===== config.mk =====
export PLATFORM = ihp-sg13g2
export DESIGN_NAME = fixed_point_divider
export DESIGN_NICKNAME = d
export VERILOG_FILES = /design/src/rtl/fixed_div_pkg.sv /design/src/rtl/fixed_point_divider.sv
export SDC_FILE = /design/constraint.sdc
export NUM_CORES = 1
export LEC_CHECK = 0
export BUFFER_PORTS_ARGS = -buffer_cell sg13g2_buf_2
export CELL_PAD_IN_SITES_DETAIL_PLACEMENT = 1
export CELL_PAD_IN_SITES_GLOBAL_PLACEMENT = 1
export CORE_MARGIN = 20
export CORE_UTILIZATION = 48
export CTS_CLUSTER_DIAMETER = 40
export DETAILED_ROUTE_END_ITERATION = 16
export HOLD_SLACK_MARGIN = 0.1
export PLACE_DENSITY_LB_ADDON = 0.15
export SLEW_MARGIN = 0
export SYNTH_ARGS = -nofsm -noshare
export SYNTH_HDL_FRONTEND = slang
export SYNTH_SLANG_ARGS = --single-unit

===== constraint.sdc =====
create_clock -name clk -period 2.3 [get_ports clk]
set_input_delay 0.46 -clock clk [delete_from_list [all_inputs] [get_ports clk]]
set_output_delay 0.46 -clock clk [all_outputs]
set_load 0.005 [all_outputs]

===== src/rtl/fixed_div_pkg.sv =====
// rtl/fixed_div_pkg.sv - Shared types and helpers for the fixed-point divider
//
// Contents:
//   div_state_t          - divider FSM states (IDLE, CALC, FIX, DONE)
//   div_latency()        - accept-edge to result-cycle latency for a configuration
//   DIV_LATENCY_DEFAULT  - latency for the default 16.16 configuration
//   abs_ext()            - magnitude of a sign-extended MAX_W-bit value
//   sat_max()/sat_min()  - most positive / most negative w-bit two's-complement patterns
package fixed_div_pkg;

    // Helpers work on a wide common width; callers size-cast the result.
    localparam int MAX_W = 64;

    typedef enum logic [1:0] {
        ST_IDLE = 2'd0,
        ST_CALC = 2'd1,
        ST_FIX  = 2'd2,
        ST_DONE = 2'd3
    } div_state_t;

    // One CALC cycle per quotient bit, plus FIX, then the DONE cycle carries the pulse.
    function automatic int div_latency(input int width, input int frac_bits);
        return width + frac_bits + 1;
    endfunction

    localparam int DIV_LATENCY_DEFAULT = div_latency(16, 16);

    function automatic logic [MAX_W-1:0] abs_ext(input logic signed [MAX_W-1:0] v);
        return v[MAX_W-1] ? unsigned'(-v) : unsigned'(v);
    endfunction

    function automatic logic [MAX_W-1:0] sat_max(input int w);
        return (MAX_W'(1) << (w - 1)) - MAX_W'(1);
    endfunction

    function automatic logic [MAX_W-1:0] sat_min(input int w);
        return MAX_W'(1) << (w - 1);
    endfunction

endpackage


===== src/rtl/fixed_point_divider.sv =====
// rtl/fixed_point_divider.sv - Sequential signed fixed-point restoring divider
//
// Ports:
//   clk                     - rising-edge clock
//   rst_n                   - asynchronous active-low reset
//   s_axis_dividend_tdata   - signed dividend, WIDTH bits
//   s_axis_dividend_tvalid  - dividend valid
//   s_axis_divisor_tdata    - signed divisor, WIDTH bits
//   s_axis_divisor_tvalid   - divisor valid
//   m_axis_dout_tdata       - signed quotient Q(WIDTH).(FRAC_BITS), held until next result
//   m_axis_dout_tvalid      - one-cycle result pulse
//   m_axis_dout_tuser       - [0] divide-by-zero, [1] overflow
//
// No tready: a pair is taken only when IDLE with both valids high; anything
// presented while busy is simply ignored.
module fixed_point_divider
    import fixed_div_pkg::*;
#(
    parameter int WIDTH     = 16,
    parameter int FRAC_BITS = 16
) (
    input  logic                       clk,
    input  logic                       rst_n,
    input  logic [WIDTH-1:0]           s_axis_dividend_tdata,
    input  logic                       s_axis_dividend_tvalid,
    input  logic [WIDTH-1:0]           s_axis_divisor_tdata,
    input  logic                       s_axis_divisor_tvalid,
    output logic [WIDTH+FRAC_BITS-1:0] m_axis_dout_tdata,
    output logic                       m_axis_dout_tvalid,
    output logic [1:0]                 m_axis_dout_tuser
);

    localparam int RW    = WIDTH + FRAC_BITS;
    localparam int CNT_W = $clog2(RW + 1);

    div_state_t       state;
    logic             sign_q;
    logic             zero_q;
    logic [WIDTH:0]   b_abs_q;
    logic [WIDTH:0]   rem_q;
    logic [RW-1:0]    quo_q;
    logic [CNT_W-1:0] cnt_q;

    logic             accept;
    logic [WIDTH:0]   a_abs;
    logic [WIDTH:0]   b_abs;
    logic [WIDTH:0]   trial;
    logic             take;
    logic [RW-1:0]    quo_signed;
    logic [RW-1:0]    fix_data;
    logic [1:0]       fix_user;
    logic             unused_rem_msb;

    assign accept = (state == ST_IDLE) && s_axis_dividend_tvalid && s_axis_divisor_tvalid;

    // WIDTH+1-bit magnitudes so that -2^(WIDTH-1) is representable.
    assign a_abs = (WIDTH+1)'(abs_ext(MAX_W'(signed'(s_axis_dividend_tdata))));
    assign b_abs = (WIDTH+1)'(abs_ext(MAX_W'(signed'(s_axis_divisor_tdata))));

    // quo_q starts as the numerator |a|<<FRAC_BITS; its MSB feeds the remainder
    // while quotient bits enter at the LSB, so after RW shifts it holds the quotient.
    // For a nonzero divisor the remainder stays below |b| <= 2^(WIDTH-1), so its
    // top bit is never needed; with a zero divisor it overflows harmlessly and the
    // result is overridden in FIX anyway.
    assign trial          = {rem_q[WIDTH-1:0], quo_q[RW-1]};
    assign take           = (trial >= b_abs_q);
    assign unused_rem_msb = rem_q[WIDTH];

    always_comb begin
        quo_signed = sign_q ? (~quo_q + RW'(1)) : quo_q;
        fix_data   = quo_signed;
        fix_user   = 2'b00;
        if (zero_q) begin
            // With b == 0, sign_q is just the dividend's sign.
            fix_data = sign_q ? RW'(sat_min(RW)) : RW'(sat_max(RW));
            fix_user = 2'b01;
        end else if (!sign_q && quo_q[RW-1]) begin
            // Only -2^(WIDTH-1) / -1 yields a positive magnitude of 2^(RW-1).
            fix_data = RW'(sat_max(RW));
            fix_user = 2'b10;
        end
    end

    always_ff @(posedge clk or negedge rst_n) begin
        if (!rst_n) begin
            state              <= ST_IDLE;
            sign_q             <= 1'b0;
            zero_q             <= 1'b0;
            b_abs_q            <= '0;
            rem_q              <= '0;
            quo_q              <= '0;
            cnt_q              <= '0;
            m_axis_dout_tdata  <= '0;
            m_axis_dout_tvalid <= 1'b0;
            m_axis_dout_tuser  <= 2'b00;
        end else begin
            unique case (state)
                ST_IDLE: begin
                    if (accept) begin
                        sign_q  <= s_axis_dividend_tdata[WIDTH-1] ^ s_axis_divisor_tdata[WIDTH-1];
                        zero_q  <= (s_axis_divisor_tdata == '0);
                        b_abs_q <= b_abs;
                        rem_q   <= '0;
                        quo_q   <= RW'(a_abs) << FRAC_BITS;
                        cnt_q   <= '0;
                        state   <= ST_CALC;
                    end
                end
                ST_CALC: begin
                    rem_q <= take ? (trial - b_abs_q) : trial;
                    quo_q <= {quo_q[RW-2:0], take};
                    cnt_q <= cnt_q + CNT_W'(1);
                    if (cnt_q == CNT_W'(RW - 1)) begin
                        state <= ST_FIX;
                    end
                end
                ST_FIX: begin
                    m_axis_dout_tdata  <= fix_data;
                    m_axis_dout_tuser  <= fix_user;
                    m_axis_dout_tvalid <= 1'b1;
                    state              <= ST_DONE;
                end
                ST_DONE: begin
                    m_axis_dout_tvalid <= 1'b0;
                    state              <= ST_IDLE;
                end
                default: begin
                    state <= ST_IDLE;
                end
            endcase
        end
    end

endmodule


---- Yosys cells after proc, flatten, opt, wreduce, memory -nomap -nowiden ----
Index checks and enable logic that the tools add are counted.
word-level totals
  output and inout bits ................... 35
  input port bits ......................... 36
  word-level logic and storage cells ...... 54
  flip-flop bits (word level) ............. 110
cells by class
  reduce and logical (&&, ||, !) cells .... 11
  muxes and demuxes ....................... 19
  bitwise operators ....................... 2
  eq/ne operators ......................... 6
  magnitude comparators ................... 1
  add/sub/neg operators ................... 5
operators with widths
  kind                     number
  $mux W32                 5
  $pmux W32 S2             1
  $mux W16                 3
  $add A32 B1 Y32 const B  1
  $not A32 Y32             1
  $pmux W16 S2             1
  $ge A17 B17 Y1           1
  $mux W17                 1
  $neg A16 Y17             1
  $logic_not A16 Y1        1
  $neg A16 Y16             1
  $sub A16 B16 Y16         1
  $pmux W6 S2              1
  $mux W2                  4
  $pmux W2 S4              1
  $add A6 B1 Y6 const B    1
  $eq A6 B5 Y1 const B     1
  $mux W6                  1
  $reduce_and A2 Y1        3
  $eq A2 B2 Y1 const B     2
  $ne A2 B2 Y1 const B     2
  $reduce_bool A2 Y1       2
  $logic_and A1 B1 Y1      3
  $eq A2 B1 Y1 const B     1
  4 further kinds          4

---- Longest topological paths before layout ----
Gate-level depths: netlist of the first run.
  depth in word-level cells ............... 5
  mapped depth ............................ 12
  mapped depth without buffers ............ 10

---- Worst setup path before layout of the first run ----
OpenSTA, ideal clock, no wires.
  path type ............................... reg-to-reg
  start ................................... register quo_q[31]
  end ..................................... register rem_q[8]
  arrival ................................. 1.733 ns
  data required time ...................... 2.181 ns
  setup time .............................. 0.119 ns
  setup slack ............................. 0.448 ns
  path buffers ............................ 2
  stages on the path, launching flop included .. 13
  clock period less this slack ............ 1.852 ns
  cells stage by stage .................... dfrbpq_1 buf_16 nand3b_1 nand3_1 nand3_1 a221oi_1 nor4_1 nor4_1 nor4_2 buf_8 o21ai_1 xnor2_1 a21o_1
between the ends
  word-level cells in the longest chain between the ends .. 3
  elaborated cells on any way between the ends .. 4
  those cells by class .................... add/sub: 1; order compare: 1; mux: 2
ends and longest elaborated chain
  what                                                line                                                   source
  start: declaration                                  fixed_point_divider.sv:41                              logic [RW-1:0] quo_q;
  start signal: assignment                            fixed_point_divider.sv:104                             quo_q <= RW'(a_abs) << FRAC_BITS;
  start signal: assignment                            fixed_point_divider.sv:111                             quo_q <= {quo_q[RW-2:0], take};
  $sub A16 B16 Y16 or $ge A17 B17 Y1 (tied branches)  fixed_point_divider.sv:110, fixed_point_divider.sv:66
  $mux W16 (*)                                        fixed_point_divider.sv:110                             rem_q <= take ? (trial - b_abs_q) : trial;
  $pmux W16 S2 (*)                                    fixed_point_divider.sv:97                              unique case (state)
  end signal: assignment                              fixed_point_divider.sv:110
  end: declaration                                    fixed_point_divider.sv:40                              logic [WIDTH:0] rem_q;
Every way passes the cells marked *; elsewhere a longest branch is shown, timed or not.
A chain may end at the register's enable or synchronous reset.

---- Worst setup path in the final report of the first run ----
  start ................................... register rem_q[6]
  end ..................................... register rem_q[10]
between the ends
  word-level cells in the longest chain between the ends .. 3
  elaborated cells on any way between the ends .. 4
  those cells by class .................... add/sub: 1; order compare: 1; mux: 2
ends and longest elaborated chain
  what                                                line
  $sub A16 B16 Y16 or $ge A17 B17 Y1 (tied branches)  fixed_point_divider.sv:110, fixed_point_divider.sv:66
  $mux W16 (*)                                        fixed_point_divider.sv:110
  $pmux W16 S2 (*)                                    fixed_point_divider.sv:97
Marks and branches as above.

==> results of run 1 <==
cells by family (layout without fill, tap and decap cells):
kind of cell / count (synthesis) / after routing / share of synthesized area
xor gates and xnor gates: 77 / 77 / 0.09170
AOI/OAI and AO/OA: 224 / 224 / 0.1931
and+or+nand+nor: 273 / 273 / 0.2060
DFF: 109 / 109 / 0.4381
muxes: 4 / 4 / 0.005955
buffers and inverters: 109 / 221 / 0.06506
worst min-delay path, delay by kind of cell (launching register included):
family	cells	cell delay (ps)
DFF	1	170
AOI/OAI and AO/OA	1	50
buffers and inverters	1	30
sequential cells by signal, indices dropped and copies added, names as in the netlist:
register            cells
m_axis_dout_tdata      32
quo_q                  32
b_abs_q                16
rem_q                  16
cnt_q                   6
m_axis_dout_tuser       2
state                   2
m_axis_dout_tvalid      1
sign_q                  1
zero_q                  1
layout by cell type (no fill, tap or decap), drive strengths merged, types with 14 or more instances in the layout:
cell type,count
nand4,14
nor3,22
nor2b,20
xnor2,45
a22oi,36
nor4,16
o21ai,78
dfrbpq,109
buf,167
and2,17
nor2,41
a21oi,48
a21o,44
nand2b,34
xor2,32
nand3,15
inv,54
nand2,59
a221oi,18
layer usage:
layer	part of all wire	GRT usage	vias to the layer above	wire length (um)
Metal1	-	-	3066	-
Metal2	0.57	0.2289	2801	14470
Metal3	0.41	0.1268	124	10350
Metal4	0.027	0.0007878	4	685
Metal5	0.00016	0	-	4
through the flow:
stage / instances / hold slack, ps / total power, mW
after global placement: 886 / 271.2 / 4.331
after global routing: 908 / 306.8 / 6.251
after floorplan: 796 / 270.0 / 4.110
after detailed placement: 886 / 282.7 / 4.409
final: 908 / 291.1 / 5.983
after CTS: 906 / 291.6 / 6.012
layout make-up:
cell class | count | area [sq um] | share of cell area
clock inverters | 3 | 16.33 | 0.001193
repair buffers | 150 | 1221 | 0.08925
clock buffers | 17 | 749.3 | 0.05477
inverters | 51 | 277.6 | 0.02029
flip-flops and latches | 109 | 5340 | 0.3903
multi-input cells | 578 | 6078 | 0.4442
final timing paths:
check,startpoint,end,cells past startpoint
min,m_axis_dout_tvalid,m_axis_dout_tvalid,2
max,rem_q[6],rem_q[10],11
max in group asynchronous,rst_n,b_abs_q[9],4
max reg2reg,rem_q[6],rem_q[10],11
min in group asynchronous,rst_n,quo_q[23],1
min reg2reg,m_axis_dout_tvalid,m_axis_dout_tvalid,2
power breakdown:
part           switching [mW]  internal [mW]
combinational           0.644          0.549
clock                   0.532           1.05
sequential              0.269           2.94
total                    1.44           4.54
repair_timing:
| item | 4_1_cts | 5_1_grt |
|---|---|---|
| endpoints found under the setup margin | 0 | 9 |
| setup buffers | 0 | 2 |
| resized for setup | 0 | 2 |
==> summary.txt, run 1 <==
Setup path
  – Crit path largest cell delay: ~280 ps
  – Buffers plus inverters on the worst setup path: 1
  – Worst setup EP type: flop
  – Critical path fanouts, max: 8
  – R2R Setup Slk: ~200 ps
  – CP Launch Type: flop
  – Crit path kind: flop to flop
  – Slowest cell on crit path: nor4_2
  – Worst path top cell family by delay: simple AND/OR/NAND/NOR gates
  – Crit path cell chain: nor2b_1, o21ai_1, nand4_1, nand3_1, nor4_2, nor4_1, nor4_2, buf_2, o21ai_1, xnor2_1, a21o_1
  – Worst EP required: around 2500 ps
  – Critical path data arrival time: roughly 2300 ps

Worst hold path
  – Worst Hold Class: flop to flop

Logic synthesis
  – Synth Register Bits: about 110
  – Share of the synthesized area in the top cell type: 0.4381
  – Yosys cell types: 33
  – Synthesized area: 12190 sq um
  – Seq/Total Area, Yosys: 0.4381
  – Leading area contributor after synthesis: dfrbpq_1
  – Synth top cells by count: 109 x dfrbpq_1, 78 x o21ai_1, 59 x nand2_1
  – Synth area leaders: dfrbpq_1 44%, o21ai_1 5.8%, xnor2_1 5.4%
  – Mapped Avg Cell Area: 15.31 sq um
  – Count leader, synth: dfrbpq_1
  – Syn_nets: roughly 830
  – YS warnings: 1
  – Cell count after synthesis: around 800
  – Main synth FF type: dfrbpq_1

Clocking
  – CTS tree: done
  – Worst-Skew Late Latency: about 300 ps
  – H-Tree Depth: 4
  – TritonCTS buffer count: 17
  – CTS Buffer Depth: 2
  – Clock Pin Slew Worst Setup and Hold Paths: about 30 ps
  – Clk Tree Root Cell: buf_8
  – Hold-fix buffers, CTS: 0
  – Sink Count: 109

Timing
  – Rel. slew slack: 0.8322
  – Setup TNS: 0 ps
  – Tmin final: 2100 ps
  – Max-fanout violation count: 1
  – Final cycle utilization of the critical path: 0.9130
  – Skew final: ~6.5 ps
  – Pins over their slew limit: 0
  – Slew @ Worst Pin: between 400 and 500 ps
  – Fmax: approximately 0.48 GHz
  – Unrepaired setup endpoints after global routing: no
  – Fin. Hold Viols: 0
  – Final worst setup slack: between 200 and 250 ps
  – Final count of negative-setup-slack endpoints: 0

Cells and area
  – Share of layout cells above drive strength 1: 0.1079
  – Layout Nets: around 940
  – Fin util: 0.5557
  – Fillers: 1668
  – Layout area overhead: 12.25%
  – Antenna Cells: 0
  – Final instance area: around 14000 sq um

Placed design
  – Routability cong.: roughly 0.52
  – Setup WS pre-CTS: approximately 140 ps
  – Placed cell area: 12880 sq um
  – DP HPWL: 20630 um
  – IO Port Bufs: 70

Global routing
  – Antenna violations before repair: 0
  – Gr ovfl total: 0
  – Total track usage: 0.08619
  – Pin count of the biggest net entering global routing: 17
  – First-pass GRT wire length: roughly 40000 um
  – Vias in the first global route: a little over 6000

Floorplan
  – Site row count: 41
  – Tap cells: 0
  – Die Wd: approximately 200 um
  – Die area: slightly below 40000 sq um
  – Core region area: 24620 sq um
  – DIE HEIGHT: between 150 and 200 um
  – Boundary Pins: 71
  – Initial Utilization: 0.4950

Status
  – Failing checks: max-fanout violations
  – Status: complete, but fails checks

Route
  – DR WL/cell: about 28 um
  – Drt pass-1 iters: 5
  – Routed WL: 25520 um
  – Final ANT Viol Nets: 0
  – Via density: roughly 6.6
  – DR iter-0 viols: roughly 330
  – DRC violations left: 0
  – Via count: 5995

Power and ir drop
  – Leakage: roughly 680 nW
  – Peak supply drop: ~7.4 mV
  – Pwr Density: about 440 nW/um^2

Flow run
  – Max-cap viol count: 0
(Power assumes the default switching activity.)
==> inputs of run 2 (changes only) <==
--- a/config.mk
+++ b/config.mk
@@ -8,2 +8,3 @@
 export BUFFER_PORTS_ARGS = -buffer_cell sg13g2_buf_2
+export CAP_MARGIN = 20
 export CELL_PAD_IN_SITES_DETAIL_PLACEMENT = 1
==> constraint.sdc (replaced) <==
create_clock -name clk -period 2.3 [get_ports clk]
set_input_delay 0.345 -clock clk [delete_from_list [all_inputs] [get_ports clk]]
set_output_delay 0.345 -clock clk [all_outputs]
set_load 0.005 [all_outputs]
==> run 2 against run 1 <==
Compared with the run above: the flow still finishes with violations (max-fanout violations); sequential cell count unchanged; maximum frequency decreased by 2.8%; register-to-register slack got worse by 60 ps; utilization increased by 0.059 points; clock skew decreased by 2.9 ps; total power increased by 0.29%; sequential power about the same; cell count decreased by 0.22%; critical endpoint is now rem_q[8]; largest power group unchanged.
==> summary.txt, run 2 (synthesized netlist as in run 1, its figures left out) <==
Cells and area
  – Share of layout cells above drive strength 1: 0.1148 (+0.006861)
  – Biggest regs: m_axis_dout_tdata (32), quo_q (32)
  – Fin util: 0.5563 (+0.0005900)
  – Fillers: 1670 (+0.12%)
  – Layout area overhead: 12.37%
  – Antenna Cells: 0 (unchanged)
  – Commonest cells after routing, fill and taps aside: 109 x dfrbpq_1, 78 x o21ai_1, 77 x buf_2
  – Layout Nets: 941 (-0.21%)
  – Most common cell after layout, fill and taps aside: dfrbpq_1

Power and ir drop
  – Clock network fraction of design power: 0.264 (about the same)
  – Pint: 4.547 mW (+0.18%)
  – Power share of the combinational group: 0.202 (+0.003)
  – Sequential power share: 0.534 (-0.003)
  – Switching power: 1.453 mW (+0.62%)
  – Pwr Density: 438.1 nW/um^2 (+0.18%)
  – Sw Share: 0.2422 (+0.0008150)
  – Peak supply drop: 7.736 mV (+4.9%)
  – Leakage: 673.6 nW (-0.26%)
  – Overall power: 6.000 mW (+0.29%)

Flow run
  – Max-cap viol count: 0 (unchanged)

Timing
  – Final count of negative-setup-slack endpoints: 0 (unchanged)
  – Tmin final: 2160 ps (+60.48 ps)
  – Final worst setup slack: 139.6 ps (-60.48 ps)
  – Rel. slew slack: 0.8278 (-0.004405)
  – Setup TNS: 0 ps (unchanged)
  – Slew @ Worst Pin: 431.8 ps (+11.04 ps)
  – Skew final: 3.528 ps (-2.926 ps)
  – Final cycle utilization of the critical path: 0.9393 (+0.02630)
  – Fin. Hold Viols: 0 (unchanged)
  – Pins over their slew limit: 0 (unchanged)
  – Max-fanout violation count: 1 (unchanged)
  – Unrepaired setup endpoints after global routing: no
  – Fmax: 0.4629 GHz (-2.8%)
  – Final hold slack: 269.4 ps (-21.68 ps)

Setup path
  – Critical path fanouts, max: 8 (unchanged)
  – Worst setup EP type: flop
  – Worst EP required: 2480 ps (about the same)
  – Slowest cell on crit path: nor4_1
  – Crit path cell chain: nor2b_1, o21ai_1, nand4_1, a221oi_1, buf_2, nor4_2, nor4_1, nor4_2, buf_2, o21ai_1, xnor2_1, a21o_1
  – Crit path largest cell delay: 290 ps (about the same)
  – Critical path data arrival time: 2340 ps (+60 ps)
  – Crit path kind: flop to flop
  – CP Launch Type: flop

Global routing
  – Pin count of the biggest net entering global routing: 17 (unchanged)
  – First-pass GRT wire length: 40570 um (+0.75%)
  – Total track usage: 0.08653 (+0.0003455)
  – Vias in the first global route: 6285 (+3.0%)
  – Antenna violations before repair: 0 (unchanged)
  – Gr ovfl total: 0 (unchanged)

Clocking
  – TritonCTS buffer count: 17 (unchanged)
  – Hold-fix buffers, CTS: 0 (unchanged)
  – CTS tree: done
  – Worst-Skew Late Latency: 300 ps (about the same)
  – Clk Tree Root Cell: buf_8
  – CTS Buffer Depth: 2 (unchanged)
  – Clock Pin Slew Worst Setup and Hold Paths: 30 ps (about the same)
  – H-Tree Depth: 4 (unchanged)
  – Sink Count: 109 (unchanged)

Floorplan
  – DIE HEIGHT: 199.4 um (unchanged)
  – Die Wd: 199.4 um (unchanged)
  – Tap cells: 0 (unchanged)
  – Boundary Pins: 71 (unchanged)
  – Initial Utilization: 0.4950 (unchanged)
  – Core region area: 24620 sq um (unchanged)
  – Site row count: 41 (unchanged)
  – Die area: 39740 sq um (unchanged)

Route
  – DR WL/cell: 28.01 um (-0.32%)
  – Routed WL: 25380 um (-0.54%)
  – Metal2 wire length: 14330 um (-0.96%)
  – Via density: 6.520 (-1.3%)
  – Final ANT Viol Nets: 0 (unchanged)
  – DRC violations left: 0 (unchanged)
  – Drt pass-1 iters: 4 (-1)
  – Via count: 5907 (-1.5%)
  – DR iter-0 viols: 228 (-30%)
  – Metal4 wire length: 702 um (+2.5%)
  – Metal3 wire len: 10350 um (about the same)

Placed design
  – Routability cong.: 0.5116 (-0.99%)
  – DP HPWL: 20400 um (-1.1%)
  – IO Port Bufs: 70 (unchanged)
  – Setup WS pre-CTS: 107.9 ps (-29.29 ps)

Worst hold path
  – Worst Hold Class: input pin to flop

Status
  – Failing checks: max-fanout violations
  – Status: complete, but fails checks
[run 2: cell count changes in the layout (fill, tap and decap cells not counted)]
cell / before / now
nor4_2: 5 / 7
buf_2: 73 / 77
nor4_1: 11 / 9
buf_1: 77 / 71
[run 2: worst paths after layout]
kind	to	cells past startpoint	slack, ps	startpoint
max	rem_q[8]	12	140	rem_q[6]
min	b_abs_q[15]	3	270	s_axis_divisor_tdata[14]
max reg2reg	rem_q[8]	12	140	rem_q[6]
min reg2reg	m_axis_dout_tdata[8]	2	280	m_axis_dout_tdata[8]
max in group asynchronous	quo_q[16]	4	1400	rst_n
min in group asynchronous	state[0]	1	310	rst_n
[run 2: through the flow]
step                      std cells  instance area, sq um
final                           906                 13700
after global routing            906                 13700
after CTS                       904                 13640
after detailed placement        884                 12870
after global placement          884                 12870
after floorplan                 796                 12190
[run 2: area by class of cell]
class,count,area [sq um],share of cell area
inverters,51,277.6,0.02027
multi-input cells,578,6100,0.4454
flip-flops and latches,109,5340,0.3899
clock inverters,3,16.33,0.001192
clock buffers,17,749.3,0.05471
repair buffers,148,1214,0.08862
[run 2: timing repair]
item | in CTS | in global routing
resized for setup | 0 | 4
setup endpoints to repair | 0 | 7
setup buffers | 0 | 2
endpoints found under the hold margin | 0 | 0
[run 2: power groups by stage]
stage	combinational, mW	clock, mW	sequential [mW]
floorplan	1.00	0	3.11
global route	1.34	1.67	3.25
global placement	1.13	0	3.21
finish	1.21	1.58	3.21
CTS	1.18	1.61	3.21
detailed placement	1.18	0	3.23
[run 2: worst max-delay path: cells and delay by family (launching register included)]
kind / cells / cell delay [ps]
buffers and inverters: 2 / 290
and+or+nand+nor: 5 / 760
AOI/OAI and AO/OA: 4 / 650
DFF: 1 / 220
xor gates and xnor gates: 1 / 130
[run 2: per-layer routing]
layer | share of wire | global-route usage | vias up
Metal1 | - | - | 3073
Metal5 | 0 | 0 | -
Metal2 | 0.56 | 0.2250 | 2750
Metal3 | 0.41 | 0.1287 | 84
Metal4 | 0.028 | 0.003826 | 0
==> inputs of run 3 (changes only) <==
BUFFER_PORTS_ARGS = -buffer_cell sg13g2_buf_4   (was -buffer_cell sg13g2_buf_2)
==> run 3 against run 2 <==
Compared with the run above: the run still ends with max-fanout violations unresolved; total power hardly changed; register-to-register slack worse by 50 ps; cell area is 2.5% higher; maximum frequency is 2.3% lower; combinational power hardly changed; sequential share of layout area is 0.97 points lower; cell count is 0.11% lower; non-clock buffer count is 1 lower; critical path depth is 1 lower; utilization is 1.4 points higher; clock power hardly changed; critical path type unchanged; critical endpoint is now rem_q[1]; largest cell class unchanged; largest power group unchanged.
==> summary.txt, run 3 (synthesized netlist as in run 1, its figures left out) <==
Status
  – Status: complete, but fails checks
  – Failing checks: max-fanout violations

Global routing
  – Vias in the first global route: 6189 (-1.5%)
  – Metal4 Usage GRT: 0.001463 (-0.002363)
  – GR peak layer: Metal2
  – Total track usage: 0.08705 (+0.0005183)
  – Metal3 Track Usage GR: 0.1257 (-0.002971)
  – Gr ovfl total: 0 (unchanged)
  – GR Layer Usage Metal2: 0.2335 (+0.008553)
  – Antenna violations before repair: 0 (unchanged)
  – First-pass GRT wire length: 40640 um (+0.18%)
  – Pin count of the biggest net entering global routing: 17 (unchanged)

Setup path
  – Critical path data arrival time: 2390 ps (+50 ps)
  – R2R Setup Slk: 90 ps (-50 ps)
  – FF-to-FF End: rem_q[1]
  – Crit path kind: flop to flop
  – CP Launch Type: flop
  – Reg-to-Reg Start: rem_q[6]
  – Worst EP required: 2480 ps (about the same)
  – Worst Reg-to-Reg Cells: 11 (-1)
  – Critical path fanouts, max: 6 (-2)
  – Worst setup EP type: flop

Timing
  – Setup TNS: 0 ps (unchanged)
  – Fmax: 0.4521 GHz (-2.3%)
  – Final hold slack: 242.8 ps (-26.60 ps)
  – Final worst setup slack: 88.06 ps (-51.57 ps)
  – Final cycle utilization of the critical path: 0.9617 (+0.02242)
  – Slew @ Worst Pin: 407.0 ps (-24.74 ps)
  – Pins over their slew limit: 0 (unchanged)
  – Max-fanout violation count: 1 (unchanged)
  – Tmin final: 2212 ps (+51.57 ps)
  – Fin. Hold Viols: 0 (unchanged)
  – Skew final: 10.66 ps (+7.135 ps)
  – Final count of negative-setup-slack endpoints: 0 (unchanged)
  – Rel. slew slack: 0.8377 (+0.009866)

Clocking
  – H-Tree Depth: 4 (unchanged)
  – TritonCTS buffer count: 17 (unchanged)
  – Worst-Skew Late Latency: 300 ps (about the same)
  – CTS Buffer Depth: 2 (unchanged)
  – Clk Tree Root Cell: buf_8
  – CTS tree: done
  – Sink Count: 109 (unchanged)
  – Hold-fix buffers, CTS: 0 (unchanged)
  – Clock Pin Slew Worst Setup and Hold Paths: 30 ps (about the same)

Cells and area
  – Share of layout cells above drive strength 1: 0.1072 (-0.007608)
  – Biggest regs: m_axis_dout_tdata (32), quo_q (32)
  – Most common cell after layout, fill and taps aside: dfrbpq_1
  – Antenna Cells: 0 (unchanged)
  – Fillers: 1657 (-0.78%)
  – Commonest cells after routing, fill and taps aside: 109 x dfrbpq_1, 78 x o21ai_1, 76 x buf_1
  – Non-Filler Instances: 905 (-0.11%)
  – Layout Nets: 940 (-0.11%)
  – Layout area overhead: 15.23%

Floorplan
  – Die area: 39740 sq um (unchanged)
  – Tap cells: 0 (unchanged)
  – DIE HEIGHT: 199.4 um (unchanged)
  – Site row count: 41 (unchanged)
  – Initial Utilization: 0.4950 (unchanged)
  – Boundary Pins: 71 (unchanged)
  – Core region area: 24620 sq um (unchanged)
  – Die Wd: 199.4 um (unchanged)

Route
  – Routed WL: 25720 um (+1.4%)
  – Drt pass-1 iters: 4 (unchanged)
  – DR WL/cell: 28.42 um (+1.5%)
  – Final ANT Viol Nets: 0 (unchanged)
  – Via density: 6.642 (+1.9%)
  – Via count: 6011 (+1.8%)
  – DR iter-0 viols: 302 (+32%)
  – DRC violations left: 0 (unchanged)

Power and ir drop
  – Peak supply drop: 6.192 mV (-20%)
  – Pwr Density: 427.5 nW/um^2 (-2.4%)
  – Leakage: 661.0 nW (-1.9%)

Flow run
  – Max-cap viol count: 0 (unchanged)

Placed design
  – Setup WS pre-CTS: 180.9 ps (+72.99 ps)
  – DP HPWL: 20300 um (-0.53%)
  – IO Port Bufs: 70 (unchanged)
  – Placed cells: 884 (unchanged)
  – Routability cong.: 0.5134 (+0.35%)

Worst hold path
  – Worst Hold Class: input pin to asynchronous set/reset pin
run 3: cell count changes in the layout (fill, tap and decap cells not counted), sizes merged:
| cell | previous run | this run |
|---|---|---|
| buf | 165 | 164 |
run 3: metal layers:
layer	vias up	wire length, um
Metal1	3078	-
Metal2	2844	14650
Metal3	89	10600
Metal4	0	473
Metal5	-	0
run 3: timing repair:
item                       4_1_cts  5_1_grt
hold endpoints to repair         0        0
gates resized for setup          0        3
setup endpoints to repair        0       11
setup buffers                    0        1
run 3: stage by stage:
step / util / power [mW] / cell area [sq um]
2_1_floorplan: - / 4.110 / 12190
3_3_place_gp: 0.5378 / 4.340 / 13240
3_5_place_dp: 0.5378 / 4.413 / 13240
4_1_cts: 0.5689 / 6.019 / 14010
5_1_grt: 0.5704 / 6.267 / 14050
6_report: 0.5704 / 6.004 / 14050
run 3: worst max-delay path by stage:
stage	slack (ps)	depth (start not counted)	startpoint	end
finish	90	11	rem_q[6]	rem_q[1]
global route	-40	11	rem_q[6]	rem_q[1]
CTS	140	11	rem_q[6]	rem_q[1]
detailed placement	180	11	rem_q[6]	rem_q[8]
global placement	320	11	rem_q[6]	rem_q[7]
floorplan	450	12	quo_q[31]	rem_q[8]
run 3: worst max-delay path, stage by stage (launching register included):
cell,delay [ps]
dfrbpq_1,230
nor2b_1,100
o21ai_1,210
nand4_1,180
a221oi_1,300
nor4_2,150
nor4_1,270
nor4_2,130
buf_1,140
o21ai_1,130
xnor2_1,120
a21o_1,120
run 3: report_power, final:
group	switching, mW	total [mW]	internal, mW
Combinational	0.643	1.20	0.561
Clock	0.540	1.59	1.05
Sequential	0.269	3.21	2.94
Total	1.45	6.00	4.55
run 3: cell type report:
cell class	count	area [sq um]	share of cell area
Multi-Input combinational cell	578	6086	0.4333
Sequential cell	109	5340	0.3802
Timing Repair Buffer	147	1577	0.1123
Clock buffer	17	749.3	0.05335
Inverter	51	277.6	0.01976
Clock inverter	3	16.33	0.001163
